This run uses the IHP SG13G2 PDK with a modified .lib file. The gates' delay, capacitance and power values were changed, so the results differ from those of the original IHP SG13G2. The other PDK files (.lef, .gds, wire RC) are unchanged.

==> config.mk <==
export PLATFORM = ihp-sg13g2
export DESIGN_NAME = fp_add_norm
export DESIGN_NICKNAME = d
export VERILOG_FILES = /design/src/rtl/fp_add_norm.sv
export SDC_FILE = /design/constraint.sdc
export NUM_CORES = 1
export LEC_CHECK = 0
export BUFFER_PORTS_ARGS = -buffer_cell sg13g2_buf_2
export CORE_ASPECT_RATIO = 2
export CORE_MARGIN = 25
export CORE_UTILIZATION = 25
export DETAILED_ROUTE_END_ITERATION = 16
export LIB_FILES = /design/modified/sg13g2_stdcell_typ_1p20V_25C.lib
export PLACE_DENSITY = 0.51
export SYNTH_ARGS = -nofsm -noshare
export SYNTH_HDL_FRONTEND = slang
export SYNTH_SLANG_ARGS = --single-unit
==> constraint.sdc <==
create_clock -name clk -period 3.26 [get_ports clk]
set_input_delay 0.163 -clock clk [delete_from_list [all_inputs] [get_ports clk]]
set_output_delay 0.163 -clock clk [all_outputs]
set_load 0.01 [all_outputs]
==> src/rtl/fp_add_norm.sv <==
`default_nettype none
// fp_add_norm: FP16 adder back end -- add/sub, normalise, round-to-nearest-even, pack.
// Three register stages with a single global valid/ready enable. Rev 1.0
module fp_add_norm #(
  parameter int EXPWIDTH  = 5,
  parameter int MANTWIDTH = 11,
  parameter int BIAS      = 15
) (
  input  logic                          clk,
  input  logic                          rst,
  input  logic                          i_valid,
  output logic                          i_ready,
  input  logic                          sign_a,
  input  logic                          sign_b,
  input  logic [EXPWIDTH-1:0]           exp_big,
  input  logic [MANTWIDTH-1:0]          mant_big,
  input  logic [MANTWIDTH+1:0]          mant_small,
  output logic                          o_valid,
  input  logic                          o_ready,
  output logic [EXPWIDTH+MANTWIDTH-1:0] o_data
);
  localparam int W   = MANTWIDTH + 2;
  localparam int FW  = MANTWIDTH - 1;
  localparam int LZW = $clog2(W + 1);
  localparam logic [EXPWIDTH-1:0] EXP_MAX = EXPWIDTH'(2 * BIAS + 1);

  logic adv;
  assign adv     = o_ready | ~o_valid;
  assign i_ready = adv;

  logic [W:0] raw_sum, abs_sum;
  logic       eff_sub, sum_sign, in_inf;

  always_comb begin
    eff_sub = sign_a ^ sign_b;
    in_inf  = (exp_big == EXP_MAX);
    if (eff_sub) raw_sum = {1'b0, mant_big, 2'b00} - {1'b0, mant_small};
    else         raw_sum = {1'b0, mant_big, 2'b00} + {1'b0, mant_small};
    abs_sum  = raw_sum;
    sum_sign = sign_a;
    if (eff_sub && raw_sum[W]) begin
      abs_sum  = -raw_sum;
      sum_sign = ~sign_a;
    end
    // Infinity always carries the larger operand's sign.
    if (in_inf) sum_sign = sign_a;
  end

  logic                s1_valid, s1_sign, s1_zero, s1_inf;
  logic [EXPWIDTH-1:0] s1_exp;
  logic [W:0]          s1_sum;

  always_ff @(posedge clk or posedge rst) begin
    if (rst) begin
      s1_valid <= 1'b0;
      s1_sign  <= 1'b0;
      s1_zero  <= 1'b0;
      s1_inf   <= 1'b0;
      s1_exp   <= '0;
      s1_sum   <= '0;
    end else if (adv) begin
      s1_valid <= i_valid;
      s1_sign  <= sum_sign;
      s1_zero  <= (exp_big == '0);
      s1_inf   <= in_inf;
      s1_exp   <= exp_big;
      s1_sum   <= abs_sum;
    end
  end

  logic [LZW-1:0]      lz;
  logic                n_sign, n_zero, n_inf;
  logic [EXPWIDTH-1:0] n_exp;
  logic [W-1:0]        n_norm;

  always_comb begin
    lz = LZW'(W);
    for (int i = 0; i < W; i++) begin
      if (s1_sum[i]) lz = LZW'(W - 1 - i);
    end
  end

  always_comb begin
    n_sign = s1_sign;
    n_zero = s1_zero;
    n_inf  = s1_inf;
    n_exp  = s1_exp;
    n_norm = s1_sum[W-1:0];
    if (s1_sum == '0) begin
      // Exact cancellation yields +0.
      n_zero = 1'b1;
      if (!s1_inf) n_sign = 1'b0;
    end else if (s1_sum[W]) begin
      n_norm = {s1_sum[W:2], s1_sum[1] | s1_sum[0]};
      n_exp  = s1_exp + EXPWIDTH'(1);
    end else if (32'(lz) >= 32'(s1_exp)) begin
      n_zero = 1'b1;
    end else begin
      n_norm = s1_sum[W-1:0] << lz;
      n_exp  = s1_exp - EXPWIDTH'(lz);
    end
  end

  logic                s2_valid, s2_sign, s2_zero, s2_inf;
  logic [EXPWIDTH-1:0] s2_exp;
  logic [W-1:0]        s2_norm;

  always_ff @(posedge clk or posedge rst) begin
    if (rst) begin
      s2_valid <= 1'b0;
      s2_sign  <= 1'b0;
      s2_zero  <= 1'b0;
      s2_inf   <= 1'b0;
      s2_exp   <= '0;
      s2_norm  <= '0;
    end else if (adv) begin
      s2_valid <= s1_valid;
      s2_sign  <= n_sign;
      s2_zero  <= n_zero;
      s2_inf   <= n_inf;
      s2_exp   <= n_exp;
      s2_norm  <= n_norm;
    end
  end

  logic                          round_up, rnd_ovf;
  logic [FW-1:0]                 frac_r;
  logic [EXPWIDTH:0]             exp_r;
  logic [EXPWIDTH+MANTWIDTH-1:0] packed_res;

  always_comb begin
    round_up = s2_norm[1] & (s2_norm[0] | s2_norm[2]);
    rnd_ovf  = round_up & (&s2_norm[W-1:2]);
    frac_r   = s2_norm[W-2:2] + FW'(round_up);
    exp_r    = {1'b0, s2_exp} + (EXPWIDTH+1)'(rnd_ovf);
    if (s2_inf)                        packed_res = {s2_sign, EXP_MAX, {FW{1'b0}}};
    else if (s2_zero)                  packed_res = {s2_sign, {(EXPWIDTH+FW){1'b0}}};
    else if (exp_r >= {1'b0, EXP_MAX}) packed_res = {s2_sign, EXP_MAX, {FW{1'b0}}};
    else                               packed_res = {s2_sign, exp_r[EXPWIDTH-1:0], frac_r};
  end

  always_ff @(posedge clk or posedge rst) begin
    if (rst) begin
      o_valid <= 1'b0;
      o_data  <= '0;
    end else if (adv) begin
      o_valid <= s2_valid;
      o_data  <= packed_res;
    end
  end
endmodule
`default_nettype wire
==> ihp-sg13g2_excerpts/config.mk <==
# Excerpt of ihp-sg13g2/config.mk
# The design's config.mk overrides what is set with ?=.
export DONT_USE_CELLS += \
sg13g2_lgcp_1 \
sg13g2_sighold \
sg13g2_slgcp_1 \
sg13g2_dfrbp_2
export IO_PLACER_V ?= Metal2
export IO_PLACER_H ?= Metal3
export CORE_MARGIN ?= 17.5
export PLACE_DENSITY ?= 0.65
export MIN_ROUTING_LAYER    ?= Metal2
export MAX_ROUTING_LAYER    ?= Metal5
==> ihp-sg13g2_excerpts/tech.lef <==
# Excerpt of ihp-sg13g2/lef/sg13g2_tech.lef
LAYER Metal2
  TYPE ROUTING ;
  DIRECTION VERTICAL ;
  PITCH 0.48 ;
  WIDTH 0.20 ;
END Metal2
LAYER Metal3
  TYPE ROUTING ;
  DIRECTION HORIZONTAL ;
  PITCH 0.42 ;
  WIDTH 0.20 ;
END Metal3
LAYER Metal4
  TYPE ROUTING ;
  DIRECTION VERTICAL ;
  PITCH 0.48 ;
  WIDTH 0.20 ;
END Metal4
LAYER Metal5
  TYPE ROUTING ;
  DIRECTION HORIZONTAL ;
  PITCH 0.42 ;
  WIDTH 0.20 ;
END Metal5
# Excerpt of ihp-sg13g2/lef/sg13g2_stdcell.lef
SITE CoreSite
  CLASS CORE ;
  SIZE 0.48 BY 3.78 ;
END CoreSite
==> ihp-sg13g2_excerpts/setRC.tcl <==
# Excerpt of ihp-sg13g2/setRC.tcl
# kohm/um and pF/um, for estimates until the routed wires are extracted.
set_layer_rc -layer Metal2 -resistance 2.53519E-03 -capacitance 1.69121E-04
set_layer_rc -layer Metal3 -resistance 1.54329E-03 -capacitance 1.82832E-04
set_layer_rc -layer Metal4 -resistance 6.31424E-04 -capacitance 1.66454E-04
set_layer_rc -layer Metal5 -resistance 6.84051E-04 -capacitance 8.57431E-05
set_wire_rc -signal -resistance 2.07259E-03 -capacitance 1.73072E-04
set_wire_rc -clock -resistance 2.48603E-03 -capacitance 1.44812E-04
==> ihp-sg13g2_excerpts/modified/cells.lib <==
/* modified .lib (not the original values) */
/* Excerpt of the modified library that the flow read. It holds, for a selection of cell families,
   the type with the most total area after synthesis of the first run. It also covers part of the
   worst setup path after layout of the first run. Some of that path's arcs have their delay table,
   with only the index points near the path's slews and loads. Of an arc's conditions, only those
   that set its delay on the path are kept. Further tables are examples, with their first few index
   points only. Other cells, attributes and tables are omitted. */
/* /design/modified/sg13g2_stdcell_typ_1p20V_25C.lib (modified) */
library (sg13g2_stdcell_typ_1p20V_25C) {
  delay_model : table_lookup;
  capacitive_load_unit (1,pf);
  leakage_power_unit : "1pW";
  time_unit : "1ns";
  voltage_unit : "1V";
  nom_voltage : 1.2;
  power_lut_template (POWER_7x7ds1) {
    variable_1 : input_transition_time;
    variable_2 : total_output_net_capacitance;
  }
  lu_table_template (TIMING_DELAY_7x7ds1) {
    variable_1 : input_net_transition;
    variable_2 : total_output_net_capacitance;
  }
  power_lut_template (passive_POWER_7x1ds1) {
    variable_1 : input_transition_time;
  }
  cell (sg13g2_a21oi_1) {
    area : 9.072;
    cell_leakage_power : 283.903;
    pin (Y) {
      direction : "output";
      function : "!((A1*A2)+B1)";
      timing () {
        related_pin : "A2";
        timing_sense : negative_unate;
        timing_type : combinational;
        cell_fall (TIMING_DELAY_7x7ds1) {
          index_1 ("0.0186, 0.0966");
          index_2 ("0.001, 0.0234");
          values ( \
            "0.0655896, 0.207365", \
            "0.108788, 0.263374" \
          );
        }
      }
    }
    pin (A1) {
      direction : "input";
      capacitance : 0.00343587;
    }
    pin (A2) {
      direction : "input";
      capacitance : 0.00347642;
    }
    pin (B1) {
      direction : "input";
      capacitance : 0.00328125;
    }
  }
  cell (sg13g2_and2_1) {
    area : 9.072;
    cell_leakage_power : 180.269;
    pin (X) {
      direction : "output";
      function : "(A*B)";
      timing () {
        related_pin : "A";
        timing_sense : positive_unate;
        timing_type : combinational;
        cell_rise (TIMING_DELAY_7x7ds1) {
          index_1 ("0.0186, 0.0966");
          index_2 ("0.001, 0.0234");
          values ( \
            "0.106076, 0.216131", \
            "0.15758, 0.269192" \
          );
        }
      }
    }
    pin (A) {
      direction : "input";
      capacitance : 0.00294937;
    }
    pin (B) {
      direction : "input";
      capacitance : 0.0029419;
    }
  }
  cell (sg13g2_buf_1) {
    area : 7.2576;
    cell_leakage_power : 202.983;
    pin (X) {
      direction : "output";
      function : "A";
      timing () {
        related_pin : "A";
        timing_sense : positive_unate;
        timing_type : combinational;
        cell_fall (TIMING_DELAY_7x7ds1) {
          index_1 ("0.0186, 0.0966, 0.174");
          index_2 ("0.001, 0.0234");
          values ( \
            "0.0911681, 0.186651", \
            "0.147883, 0.245895", \
            "0.182378, 0.282793" \
          );
        }
      }
    }
    pin (A) {
      direction : "input";
      capacitance : 0.00201442;
    }
  }
  cell (sg13g2_dfrbpq_1) {
    area : 48.9888;
    cell_leakage_power : 653.46;
    pin (Q) {
      direction : "output";
      function : "IQ";
      timing () {
        related_pin : "CLK";
        timing_sense : non_unate;
        timing_type : rising_edge;
        cell_fall (TIMING_DELAY_7x7ds1) {
          index_1 ("0.0186, 0.0966");
          index_2 ("0.001, 0.0234");
          values ( \
            "0.197485, 0.267671", \
            "0.245624, 0.315972" \
          );
        }
      }
    }
    pin (CLK) {
      direction : "input";
      capacitance : 0.00243732;
      internal_power () {
        rise_power (passive_POWER_7x1ds1) {
          index_1 ("0.0186, 0.0966, 0.174");
          values ( \
            "0.0206575, 0.0199351, 0.0199845" \
          );
        }
      }
    }
    pin (D) {
      direction : "input";
      capacitance : 0.00124927;
    }
    pin (RESET_B) {
      direction : "input";
      capacitance : 0.00447626;
    }
    ff (IQ,IQN) {
      clear : "RESET_B'";
      clocked_on : "CLK";
      next_state : "D";
    }
  }
  cell (sg13g2_inv_1) {
    area : 5.4432;
    cell_leakage_power : 150.578;
    pin (Y) {
      direction : "output";
      function : "!(A)";
      timing () {
        related_pin : "A";
        timing_sense : negative_unate;
        timing_type : combinational;
        cell_rise (TIMING_DELAY_7x7ds1) {
          index_1 ("0.0186, 0.0966");
          index_2 ("0.001, 0.0234");
          values ( \
            "0.0302301, 0.124798", \
            "0.0585551, 0.187247" \
          );
        }
      }
    }
    pin (A) {
      direction : "input";
      capacitance : 0.00306817;
    }
  }
  cell (sg13g2_mux2_1) {
    area : 18.144;
    cell_leakage_power : 509.922;
    pin (X) {
      direction : "output";
      function : "(!S*A0)+(S*A1)";
      timing () {
        related_pin : "S";
        timing_sense : negative_unate;
        timing_type : combinational;
        when : "(A0 * !A1)";
        cell_fall (TIMING_DELAY_7x7ds1) {
          index_1 ("0.0186, 0.0966");
          index_2 ("0.001, 0.0234");
          values ( \
            "0.145537, 0.214918", \
            "0.180592, 0.249897" \
          );
        }
      }
      internal_power () {
        related_pin : "S";
        rise_power (POWER_7x7ds1) {
          index_1 ("0.0186, 0.0966, 0.174");
          index_2 ("0.001, 0.0234, 0.039");
          values ( \
            "0.0155213, 0.0161721, 0.0162191", \
            "0.0153651, 0.0159829, 0.0160828", \
            "0.0153117, 0.0158085, 0.0159138" \
          );
        }
      }
    }
    pin (A0) {
      direction : "input";
      capacitance : 0.00208541;
    }
    pin (A1) {
      direction : "input";
      capacitance : 0.00216346;
    }
    pin (S) {
      direction : "input";
      capacitance : 0.00378773;
    }
  }
  cell (sg13g2_nand2_1) {
    area : 7.2576;
    cell_leakage_power : 161.679;
    pin (Y) {
      direction : "output";
      function : "!(A*B)";
    }
    pin (A) {
      direction : "input";
      capacitance : 0.00259734;
    }
    pin (B) {
      direction : "input";
      capacitance : 0.00268031;
    }
  }
  cell (sg13g2_nand3_1) {
    area : 9.072;
    pin (Y) {
      direction : "output";
      function : "!(A*B*C)";
      timing () {
        related_pin : "A";
        timing_sense : negative_unate;
        timing_type : combinational;
        cell_fall (TIMING_DELAY_7x7ds1) {
          index_1 ("0.0966, 0.174");
          index_2 ("0.001, 0.0234");
          values ( \
            "0.115238, 0.360354", \
            "0.142151, 0.418866" \
          );
        }
      }
    }
    pin (A) {
      direction : "input";
      capacitance : 0.00259179;
    }
    pin (B) {
      direction : "input";
      capacitance : 0.00270854;
    }
    pin (C) {
      direction : "input";
      capacitance : 0.00268125;
    }
  }
  cell (sg13g2_nor2_1) {
    area : 7.2576;
    cell_leakage_power : 167.505;
    pin (Y) {
      direction : "output";
      function : "!(A+B)";
    }
    pin (A) {
      direction : "input";
      capacitance : 0.00240214;
    }
    pin (B) {
      direction : "input";
      capacitance : 0.00230606;
    }
  }
  cell (sg13g2_nor3_1) {
    area : 9.072;
    pin (Y) {
      direction : "output";
      function : "!(A+B+C)";
      timing () {
        related_pin : "B";
        timing_sense : negative_unate;
        timing_type : combinational;
        cell_rise (TIMING_DELAY_7x7ds1) {
          index_1 ("0.0186, 0.0966");
          index_2 ("0.001, 0.0234, 0.039");
          values ( \
            "0.114126, 0.432264, 0.651086", \
            "0.154373, 0.47823, 0.697642" \
          );
        }
      }
    }
    pin (A) {
      direction : "input";
      capacitance : 0.00237867;
    }
    pin (B) {
      direction : "input";
      capacitance : 0.00238759;
    }
    pin (C) {
      direction : "input";
      capacitance : 0.00229002;
    }
  }
  cell (sg13g2_o21ai_1) {
    area : 9.072;
    cell_leakage_power : 301.403;
    pin (Y) {
      direction : "output";
      function : "!((A1+A2)*B1)";
      timing () {
        related_pin : "A1";
        timing_sense : negative_unate;
        timing_type : combinational;
        cell_rise (TIMING_DELAY_7x7ds1) {
          index_1 ("0.0186, 0.0966, 0.174");
          index_2 ("0.001, 0.0234, 0.039");
          values ( \
            "0.0802098, 0.268352, 0.397181", \
            "0.114418, 0.307238, 0.436406", \
            "0.136661, 0.340518, 0.470159" \
          );
        }
      }
      internal_power () {
        related_pin : "B1";
        rise_power (POWER_7x7ds1) {
          index_1 ("0.0186, 0.0966");
          index_2 ("0.001, 0.0234");
          values ( \
            "0.0021922, 0.00285698", \
            "0.00199367, 0.00255146" \
          );
        }
      }
    }
    pin (A1) {
      direction : "input";
      capacitance : 0.00310183;
    }
    pin (A2) {
      direction : "input";
      capacitance : 0.00307335;
    }
    pin (B1) {
      direction : "input";
      capacitance : 0.00295286;
    }
  }
  cell (sg13g2_or2_1) {
    area : 9.072;
    cell_leakage_power : 235.535;
    pin (X) {
      direction : "output";
      function : "(A+B)";
    }
    pin (A) {
      direction : "input";
      capacitance : 0.00224656;
    }
    pin (B) {
      direction : "input";
      capacitance : 0.00209038;
    }
  }
  cell (sg13g2_or4_1) {
    area : 14.5152;
    pin (X) {
      direction : "output";
      function : "(A+B+C+D)";
      timing () {
        related_pin : "A";
        timing_sense : positive_unate;
        timing_type : combinational;
        cell_fall (TIMING_DELAY_7x7ds1) {
          index_1 ("0.0186, 0.0966");
          index_2 ("0.001, 0.0234");
          values ( \
            "0.357744, 0.524721", \
            "0.408019, 0.574956" \
          );
        }
      }
    }
    pin (A) {
      direction : "input";
      capacitance : 0.00235494;
    }
    pin (B) {
      direction : "input";
      capacitance : 0.00227241;
    }
    pin (C) {
      direction : "input";
      capacitance : 0.00224259;
    }
    pin (D) {
      direction : "input";
      capacitance : 0.00216788;
    }
  }
  cell (sg13g2_xnor2_1) {
    area : 14.5152;
    cell_leakage_power : 387.586;
    pin (Y) {
      direction : "output";
      function : "!(A^B)";
      timing () {
        related_pin : "A";
        timing_sense : non_unate;
        timing_type : combinational;
        cell_rise (TIMING_DELAY_7x7ds1) {
          index_1 ("0.0186, 0.0966");
          index_2 ("0.001, 0.0234, 0.039");
          values ( \
            "0.0636434, 0.218106, 0.323326", \
            "0.0958672, 0.255742, 0.361388" \
          );
        }
      }
    }
    pin (A) {
      direction : "input";
      capacitance : 0.00579044;
    }
    pin (B) {
      direction : "input";
      capacitance : 0.00524096;
    }
  }
}
(results with the modified .lib)
# ---- Cells and area after synthesis of the first run, for the excerpt's cell types
# lib_cell n total_area_um2
set synth_cell_usage {}
lappend synth_cell_usage {dfrbpq_1 62 3037.3}
lappend synth_cell_usage {mux2_1 38 689.5}
lappend synth_cell_usage {o21ai_1 73 662.3}
lappend synth_cell_usage {nand2_1 74 537.1}
lappend synth_cell_usage {a21oi_1 55 499.0}
lappend synth_cell_usage {xnor2_1 32 464.5}
lappend synth_cell_usage {buf_1 54 391.9}
lappend synth_cell_usage {nor2_1 54 391.9}
lappend synth_cell_usage {nand3_1 28 254.0}
lappend synth_cell_usage {inv_1 42 228.6}
lappend synth_cell_usage {nor3_1 18 163.3}
lappend synth_cell_usage {and2_1 17 154.2}
lappend synth_cell_usage {or2_1 17 154.2}
lappend synth_cell_usage {or4_1 1 14.5}
lappend synth_cell_usage {{other types (20)} 167 2095.0}
lappend synth_cell_usage {total 732 9737.2}

# ---- Slew, load and delay along the final worst setup path of the first run
# With extracted wires. A load is pins plus wire; the timer also models wire resistance, so a delay can differ from the table's value at that load.
dict set report layout_launch {
  kind {reg2reg}
  launch_clk_at_ns 0.5207
}
# lib_cell arc edges wire_delay_in_ns input_slew_ns load_cap_pF cell_delay_ns
set layout_arcs {}
lappend layout_arcs {dfrbpq_1 {CLK to Q} {rise to fall} 0.0000 0.0427 0.0120 0.2470}
lappend layout_arcs {or4_1 {A to X} {fall to fall} 0.0001 0.0580 0.0120 0.4650}
lappend layout_arcs {buf_1 {A to X} {fall to fall} 0.0002 0.1341 0.0111 0.2091}
lappend layout_arcs {buf_1 {A to X} {fall to fall} 0.0002 0.0788 0.0079 0.1648}
lappend layout_arcs {nor3_1 {B to Y} {fall to rise} 0.0001 0.0602 0.0027 0.1599}
lappend layout_arcs {nand2b_1 {A_N to Y} {rise to rise} 0.0000 0.1276 0.0041 0.1712}
lappend layout_arcs {a21oi_1 {A2 to Y} {rise to fall} 0.0000 0.0852 0.0048 0.1283}
lappend layout_arcs {nor2_1 {B to Y} {fall to rise} 0.0000 0.1220 0.0059 0.1531}
lappend layout_arcs {a221oi_1 {B1 to Y} {rise to fall} 0.0001 0.1304 0.0073 0.1770}
lappend layout_arcs {nor2_2 {A to Y} {fall to rise} 0.0001 0.1514 0.0209 0.2312}
lappend layout_arcs {buf_8 {A to X} {rise to rise} 0.0003 0.1811 0.0411 0.2354}
lappend layout_arcs {buf_2 {A to X} {rise to rise} 0.0004 0.0684 0.0126 0.1694}
lappend layout_arcs {mux2_1 {S to X} {rise to fall} 0.0000 0.0656 0.0031 0.1731}
lappend layout_arcs {nand2_1 {B to Y} {fall to rise} 0.0000 0.0406 0.0041 0.0717}
lappend layout_arcs {nand3_1 {A to Y} {rise to fall} 0.0000 0.1113 0.0017 0.1277}
dict set report layout_path_end {
  arrival_time_ns 3.4064
  t_required_ns 3.6095
  setup_slack_ns 0.2032
}

(results with the modified .lib)
==> impl_metrics.yaml, run 1 <==
outcome:
  outcome: "complete, no violations"
layout:
  drive_gt1_frac: 0.125
  syn2layout_area_growth_pct: 22.1
  instances_no_fill: 918
  final_nets: 953
  fin_area_um2: 11900
  diodes: 0
  fill_cells: 2674
  postLayoutCoreUtil: 0.311
worst_setup_path:
  worstPathRequired_ps: 3610
  cp-start-kind: "flop"
  crit_arrival_ps: 3410
  critPathKind: "flop to flop"
  critPathCaptureType: "flop"
  crit_fanout: 5
global_routing:
  grt_pass1_wl_um: 34900
  gr-total-overflow: 0
  grtUsageTotal: 0.0484
  grt_pass1_vias: 5302
  grt_max_degree: 9
  antenna_found_initial: 0
clocking:
  cts_buffers: 25
  clock_path_buffers: 3
  htreeDepth: 4
  cts_sinks: 62
  clk_pin_slew_ps: 40
  cts_root_buffer: "buf_8"
  cts_tree: "built"
  insertion_delay_ps: 520
timing:
  tightest_slew_ps: 487
  max_freq_mhz: 327
  fanout_violations: 0
  relSlewSlack: 0.806
  fin_hold_ws_ps: 123
  finalHoldViolations: 0
  final.min_clock_period_ps: 3060
  setup_viol: 0
  finalMaxSlewViolations: 0
  final_min_period_over_clock_period: 0.938
  skew_ps: 7.06
  rsz0062_at_grt: "true"
synth:
  synth.distinct_cells: 34
  synth_area_leaders: "dfrbpq_1, mux2_1, o21ai_1"
  ys_seq_area_frac: 0.312
  synthTopCellsByCount: "nand2_1, o21ai_1, dfrbpq_1"
  ys_seq_elements: 62
  yosysTopAreaCell: "dfrbpq_1"
  synth_ff_type: "dfrbpq_1"
  synthCells: 732
  avgSynthCellArea_um2: 13.3
  yosysMostFrequentCell: "nand2_1"
  ys_warn_count: 1
  synth_area_um2: 9740
  syn_nets: 767
  synth.top_cell.area_share: 0.312
route:
  route.metal4.wl_um: 895
  first_pass_iters: 4
  wl_metal3_um: 7190
  drt_wl_total_um: 22400
  wl_per_cell_um: 24.4
  vias: 5513
  drt_iter0_drc: 369
  ant_nets: 0
  highest_layer: "Metal4"
  drc_errors: 0
  via_per_inst: 6.01
  drt-metal2-wl_um: 14400
power_and_ir_drop:
  power_leakage_nw: 2310
  pwr-share-clk: 0.212
  pwr-share-seq: 0.452
  p_int_w: 0.00497
  p_sw_w: 0.00118
  p_total_w: 0.00616
  p_sw_frac: 0.192
  vdd_ir_drop_max_mv: 5.66
  combPwrFrac: 0.336
  power.density_nw_per_um2: 518
floorplanning:
  n_tap_cell: 0
  num_rows: 73
  die_w_um: 190
  die_area_um2: 62400
  die_y_um: 329
  start_util: 0.254
  core_um2: 38300
  design.portCount: 53
placement:
  dp_cells: 873
  dp.final_hpwl_um: 18500
  port_buffers: 52
  dpl_cell_area_um2: 10800
  gp_congestion: 0.473
min_path:
  min-delay-path-class: "primary input to flop"
run:
  maxCapViolCount: 0
worst max-delay path, stage by stage (launching register included):
cell and delay (ps):
dfrbpq_1 250, or4_1 470, buf_1 210, buf_1 160, nor3_1 160, nand2b_1 170
a21oi_1 130, nor2_1 150, a221oi_1 180, nor2_2 230, buf_8 240, buf_2 170
mux2_1 170, nand2_1 70, nand3_1 130
logic make-up (layout without fill, tap and decap cells):
kind of cell    after synthesis  after routing  synth area share
simple gates                287            287             0.256
compound gates              184            184             0.194
buf+inv                     112            298            0.0898
flops                        62             62             0.312
xor+xnor                     47             47            0.0701
mux                          40             40            0.0786
timing repair:
| action | 4_1_cts | 5_1_grt |
|---|---|---|
| setup buffers | 0 | 10 |
| hold buffers | 8 | 0 |
| endpoints found under the setup margin | 0 | 32 |
| hold endpoints to repair | 9 | 0 |
| gates resized for setup | 0 | 15 |
power groups by stage:
stage / clock network (W) / logic (W) / registers, W
detailed placement: 0 / 0.00201 / 0.00281
finish: 0.00130 / 0.00207 / 0.00278
global placement: 0 / 0.00201 / 0.00280
CTS: 0.00132 / 0.00202 / 0.00278
floorplan: 0 / 0.00149 / 0.00279
global route: 0.00136 / 0.00225 / 0.00281
final cells by class:
type                    instances  area (um2)  share of cell area
repair buffers                229        1940               0.163
clock buffers                  27         782              0.0658
inverters                      42         229              0.0192
flip-flops and latches         62        3040               0.256
multi-input cells             558        5890               0.496
through the flow:
stage | TNS, ps | setup slack, ps
after floorplan | 0 | 131
after global placement | -121 | -93.5
after detailed placement | -445 | -203
after CTS | 0 | 24.6
after global routing | -242 | -51.1
final | 0 | 203
registers in the layout (all words and copies together) (netlist names):
name      count
n_inf         1
o_data       16
o_valid       1
s1_exp        5
s1_sign       1
s1_sum       14
s1_valid      1
s1_zero       1
s2_exp        5
s2_inf        1
s2_norm      13
s2_sign       1
s2_valid      1
s2_zero       1
final timing paths:
| check | from | endpoint | slack (ps) | cells past startpoint |
|---|---|---|---|---|
| max | s1_sum[8] | s2_norm[9] | 200 | 14 |
| min | mant_small[0] | s1_sum[1] | 120 | 4 |
| max reg2reg | s1_sum[8] | s2_norm[9] | 200 | 14 |
| min reg2reg | o_data[6] | o_data[6] | 380 | 2 |
| max in group asynchronous | rst | o_data[3] | 2080 | 4 |
| min in group asynchronous | rst | o_data[10] | 250 | 2 |
placed cells by master, fill, tap and decap left out, types with 7 or more instances in the layout:
cell             n
a22oi_1         17
o21ai_1         73
nand2_1         72
xor2_1          15
nand2b_1        22
dfrbpq_1        61
a21oi_1         53
mux2_1          38
inv_1           42
buf_16           9
buf_1          151
a221oi_1        24
and2_1          16
or2_1           17
nand3_1         28
nand4_1          7
buf_8           20
dlygate4sd3_1    8
nor2b_1         15
xnor2_1         32
nor2_1          53
nor3_1          17
buf_2           68
and3_1           8
nor4_1           7
a21o_1          13
layer usage:
metal   GRT usage  vias to the layer above
Metal1          -                     2944
Metal2      0.150                     2440
Metal3     0.0542                      129
Metal4    0.00114                        0
Metal5          0                        -
Power figures use the tool's default switching activity.
==> inputs of run 2 (changes only) <==
Settings changed: PLACE_DENSITY 0.51 to 0.5.
Clock period 3.26 ns to 3.84 ns, I/O delays scaled along.
(results with the modified .lib)
==> run 2 against run 1 <==
Net effect:
- utilization decreased by 2.0 points
- first-iteration DRC count decreased by 12%
- via count fell by 4.9%
- largest cell class unchanged
- power fell by 18%
- sequential share of layout area up 1.8 points
==> impl_metrics.yaml, run 2 (same netlist as run 1, synthesis figures left out) <==
floorplanning:
  die_w_um: 190
  core_um2: 38300
  design.portCount: 53
  n_tap_cell: 0
  num_rows: 73
  start_util: 0.254
  die_y_um: 329
  die_area_um2: 62400
clocking:
  cts_root_buffer: "buf_8"
  cts_tree: "built"
  cts_sinks: 62
  insertion_delay_ps: 520
  clk_pin_slew_ps: 40
  htreeDepth: 4
  clock_path_buffers: 3
  cts_buffers: 25
placement:
  dp.final_hpwl_um: 18100
  gp_congestion: 0.474
  pre_cts_ws_ps: 243
  dp_cells: 797
  port_buffers: 52
worst_setup_path:
  cp-start-kind: "primary input"
  r2r_end: "s2_exp[1]"
  crit_arrival_ps: 3970
  crit_fanout: 8
  worstPathRequired_ps: 4200
  critPathCaptureType: "flop"
  timing.reg2reg.setup_slack_ps: 330
  cp-startpoint: "mant_small[0]"
  rr_startpoint: "s1_sum[1]"
  rr_worst_depth: 13
  setup.worst_path.end: "s1_sum[3]"
  critPathKind: "primary input to flop"
power_and_ir_drop:
  power_leakage_nw: 2350
  pwr-share-clk: 0.219
  p_sw_frac: 0.191
  pwr-share-seq: 0.471
  combPwrFrac: 0.310
  p_int_w: 0.00409
  power.density_nw_per_um2: 455
  p_sw_w: 0.000963
  vdd_ir_drop_max_mv: 4.07
global_routing:
  grt_pass1_wl_um: 33900
  grt_pass1_vias: 4941
  gr-total-overflow: 0
  grt_max_degree: 9
  grtUsageTotal: 0.0474
  antenna_found_initial: 0
min_path:
  min-delay-path-class: "primary input to flop"
  worstHoldPathCells: 3
route:
  via_per_inst: 6.30
  drc_errors: 0
  wl_per_cell_um: 26.3
  vias: 5245
  drt_iter0_drc: 326
  ant_nets: 0
  drt_wl_total_um: 21900
  first_pass_iters: 5
run:
  maxCapViolCount: 0
layout:
  diodes: 0
  largest-register: "o_data"
  syn2layout_area_growth_pct: 14.0
  final_common_cell: "buf_1"
  final_nets: 868
  drive_gt1_frac: 0.107
  instances_no_fill: 833
  reg_top3: "o_data (16), s1_sum (14), s2_norm (13)"
  largest_reg_flops: 16
  fill_cells: 2738
  layout_common_cells: "buf_1, nand2_1, o21ai_1, dfrbpq_1"
timing:
  finalMaxSlewViolations: 0
  final_min_period_over_clock_period: 0.941
  skew_ps: 5.34
  final.min_clock_period_ps: 3610
  fanout_violations: 0
  setup_viol: 0
  max_freq_mhz: 277
  setup_ws_ps: 226
  finalHoldViolations: 0
  tightest_slew_ps: 533
  relSlewSlack: 0.788
  rsz0062_at_grt: "true"
outcome:
  outcome: "complete, no violations"
## run 2: timing repair
item	4_1_cts	5_1_grt
endpoints found under the setup margin	0	8
gates resized for setup	0	3
hold endpoints to repair	8	0
hold buffers	7	0
setup buffers	0	2
## run 2: layout make-up
type / instances / area, um2 / share of cell area
sequential: 62 / 3040 / 0.274
clock buffer: 27 / 782 / 0.0704
inverter: 42 / 229 / 0.0206
timing repair buffer: 144 / 1220 / 0.110
multi-input combinational: 558 / 5830 / 0.525
## run 2: worst min path at each step
stage,startpoint,end,slack [ps]
2_1_floorplan,exp_big[0],s1_exp[0],320
3_3_place_gp,o_data[6],o_data[6],370
3_5_place_dp,o_data[6],o_data[6],370
4_1_cts,mant_small[1],s1_sum[1],20
5_1_grt,mant_small[1],s1_sum[1],40
6_report,mant_small[1],s1_sum[1],40
## run 2: per-stage QoR
stage / util / area (um2) / hold slack, ps / power, W / TNS (ps)
after global routing: 0.290 / 11100 / 43.3 / 0.00529 / -33.8
after detailed placement: 0.266 / 10200 / 369 / 0.00397 / 0
after floorplan: - / 9740 / 325 / 0.00363 / 0
after CTS: 0.289 / 11100 / 15.8 / 0.00509 / 0
final: 0.290 / 11100 / 41.0 / 0.00505 / 0
after global placement: 0.266 / 10200 / 366 / 0.00397 / 0
## run 2: routing by layer
layer | vias up | GRT usage | wire length (um)
Metal1 | 2785 | - | -
Metal3 | 122 | 0.0527 | 7040
Metal4 | 0 | 0.000642 | 973
Metal5 | - | 0 | 0
Metal2 | 2338 | 0.148 | 13900
## run 2: critical path: stages
cell           delay, ps
dlygate4sd3_1        640
buf_2                210
or2_1                320
a22oi_1              320
a22oi_1              230
a221oi_1             430
nand2b_1             270
a21o_1               190
a221oi_1             160
buf_2                300
a21oi_1              150
a221oi_1             100
or3_1                340
a21oi_1              110
## run 2: power groups by stage
stage / combinational (W) / sequential (W) / clock [W]
final: 0.00156 / 0.00238 / 0.00111
after global routing: 0.00171 / 0.00241 / 0.00116
after CTS: 0.00158 / 0.00239 / 0.00112
after detailed placement: 0.00157 / 0.00241 / 0
after global placement: 0.00157 / 0.00240 / 0
after floorplan: 0.00126 / 0.00237 / 0
==> inputs of run 3 (changes only) <==
Settings changed: RECOVER_POWER from default to 25.
(results with the modified .lib)
==> run 3 against run 2 <==
Net effect:
- via count about the same
- clock skew about the same
- sequential share of layout area barely moved
- utilization about the same
- hold slack is essentially flat
- critical path type unchanged
==> impl_metrics.yaml, run 3 (same netlist as run 1, synthesis figures left out) <==
outcome:
  outcome: "complete, no violations"
route:
  drt_iter0_drc: 309
  wl_per_cell_um: 26.3
  drt_wl_total_um: 21900
  route.metal4.wl_um: 1050
  via_per_inst: 6.29
  first_pass_iters: 5
  highest_layer: "Metal4"
  wl_metal3_um: 7000
  drc_errors: 0
  drt-metal2-wl_um: 13800
  vias: 5243
  ant_nets: 0
layout:
  regArea_um2: 3040
  largest_reg_flops: 16
  syn2layout_area_growth_pct: 13.8
  drive_gt1_frac: 0.0960
  multiInputGateArea_um2: 5830
  diodes: 0
  final_nets: 868
  final_common_cell: "buf_1"
  layout_common_cells: "buf_1, nand2_1, o21ai_1, dfrbpq_1, a21oi_1"
  reg_top3: "o_data (16), s1_sum (14), s2_norm (13)"
  fill_cells: 2741
  largest-register: "o_data"
clocking:
  cts_root_buffer: "buf_8"
  insertion_delay_ps: 520
  clock_path_buffers: 3
  clk_pin_slew_ps: 40
  cts_buffers: 25
  cts_tree: "built"
  htreeDepth: 4
  cts_sinks: 62
floorplanning:
  num_rows: 73
  die_y_um: 329
  n_tap_cell: 0
  die_w_um: 190
  design.portCount: 53
  die_area_um2: 62400
  start_util: 0.254
  core_um2: 38300
global_routing:
  antenna_found_initial: 0
  grt_pass1_vias: 4941
  grt_pass1_wl_um: 33900
  gr-total-overflow: 0
  grt_max_degree: 9
  grtUsageTotal: 0.0474
placement:
  pre_cts_ws_ps: 243
  dp.final_hpwl_um: 18100
  port_buffers: 52
  gp_congestion: 0.474
power_and_ir_drop:
  vdd_ir_drop_max_mv: 4.18
  p_total_w: 0.00504
  power_leakage_nw: 2350
  power.density_nw_per_um2: 455
timing:
  max_freq_mhz: 277
  setup_ws_ps: 228
  fin_hold_ws_ps: 41.1
  rsz0062_at_grt: "true"
  setup_viol: 0
  finalMaxSlewViolations: 0
  tightest_slew_ps: 533
  final_min_period_over_clock_period: 0.941
  finalHoldViolations: 0
  final.min_clock_period_ps: 3610
  fanout_violations: 0
  relSlewSlack: 0.787
  skew_ps: 5.34
worst_setup_path:
  critPathCaptureType: "flop"
  rr_startpoint: "s1_sum[1]"
  r2r_end: "s2_exp[1]"
  crit_arrival_ps: 3960
  timing.reg2reg.setup_slack_ps: 340
  critPathKind: "primary input to flop"
  worstPathRequired_ps: 4190
  cp-start-kind: "primary input"
  crit_fanout: 5
  rr_worst_depth: 13
min_path:
  min-delay-path-class: "primary input to flop"
  worstHoldPathCells: 3
  min_from: "mant_small[1]"
  min_to: "s1_sum[1]"
run:
  maxCapViolCount: 0
==> run 3: cell count changes in the layout (fill, tap and decap cells not counted) <==
cell	before	now
buf_2	55	46
buf_1	83	92
==> run 3: report_power, final <==
| group | internal [W] | switching [W] |
|---|---|---|
| Clock | 0.000881 | 0.000224 |
| Sequential | 0.00226 | 0.000117 |
| Combinational | 0.000931 | 0.000621 |
==> run 3: per-stage QoR <==
step           std cells  setup TNS (ps)  instance area, um2  utilization
2_1_floorplan        732               0                9740            -
3_3_place_gp         797               0               10200        0.266
3_5_place_dp         797               0               10200        0.266
4_1_cts              831               0               11100        0.289
5_1_grt              833           -33.8               11100        0.290
6_report             833               0               11100        0.290
==> run 3: worst max-delay path, stage by stage <==
cell	delay, ps
dlygate4sd3_1	640
buf_2	210
or2_1	310
nor2_2	230
a221oi_1	210
nor4_1	360
xnor2_1	280
and3_1	360
nand4_1	380
a221oi_1	320
a21oi_1	210
xnor2_1	150
o21ai_1	100
==> run 3: layout make-up <==
class / count / share of cell area
clock buffer: 27 / 0.0705
sequential: 62 / 0.274
timing repair buffer: 144 / 0.109
inverter: 42 / 0.0206
multi-input combinational: 558 / 0.526
==> run 3: worst max-delay path by stage <==
stage,from,to,slack [ps],cells after the start
finish,mant_small[0],s1_sum[12],230,13
global route,mant_small[0],s1_sum[12],-30,14
CTS,mant_small[0],s1_sum[12],120,13
detailed placement,mant_big[1],s1_sum[3],240,14
global placement,mant_big[1],s1_sum[12],210,13
floorplan,mant_big[1],s1_sum[4],680,13
==> run 3: per-layer routing <==
| metal | GRT usage | up-vias |
|---|---|---|
| Metal3 | 0.0527 | 135 |
| Metal1 | - | 2787 |
| Metal5 | 0 | - |
| Metal2 | 0.148 | 2321 |
| Metal4 | 0.000642 | 0 |
==> run 3: timing repair <==
item	CTS	global route
hold buffers	7	0
hold endpoints to repair	8	0
endpoints found under the setup margin	0	8
setup buffers	0	2
resized for setup	0	3
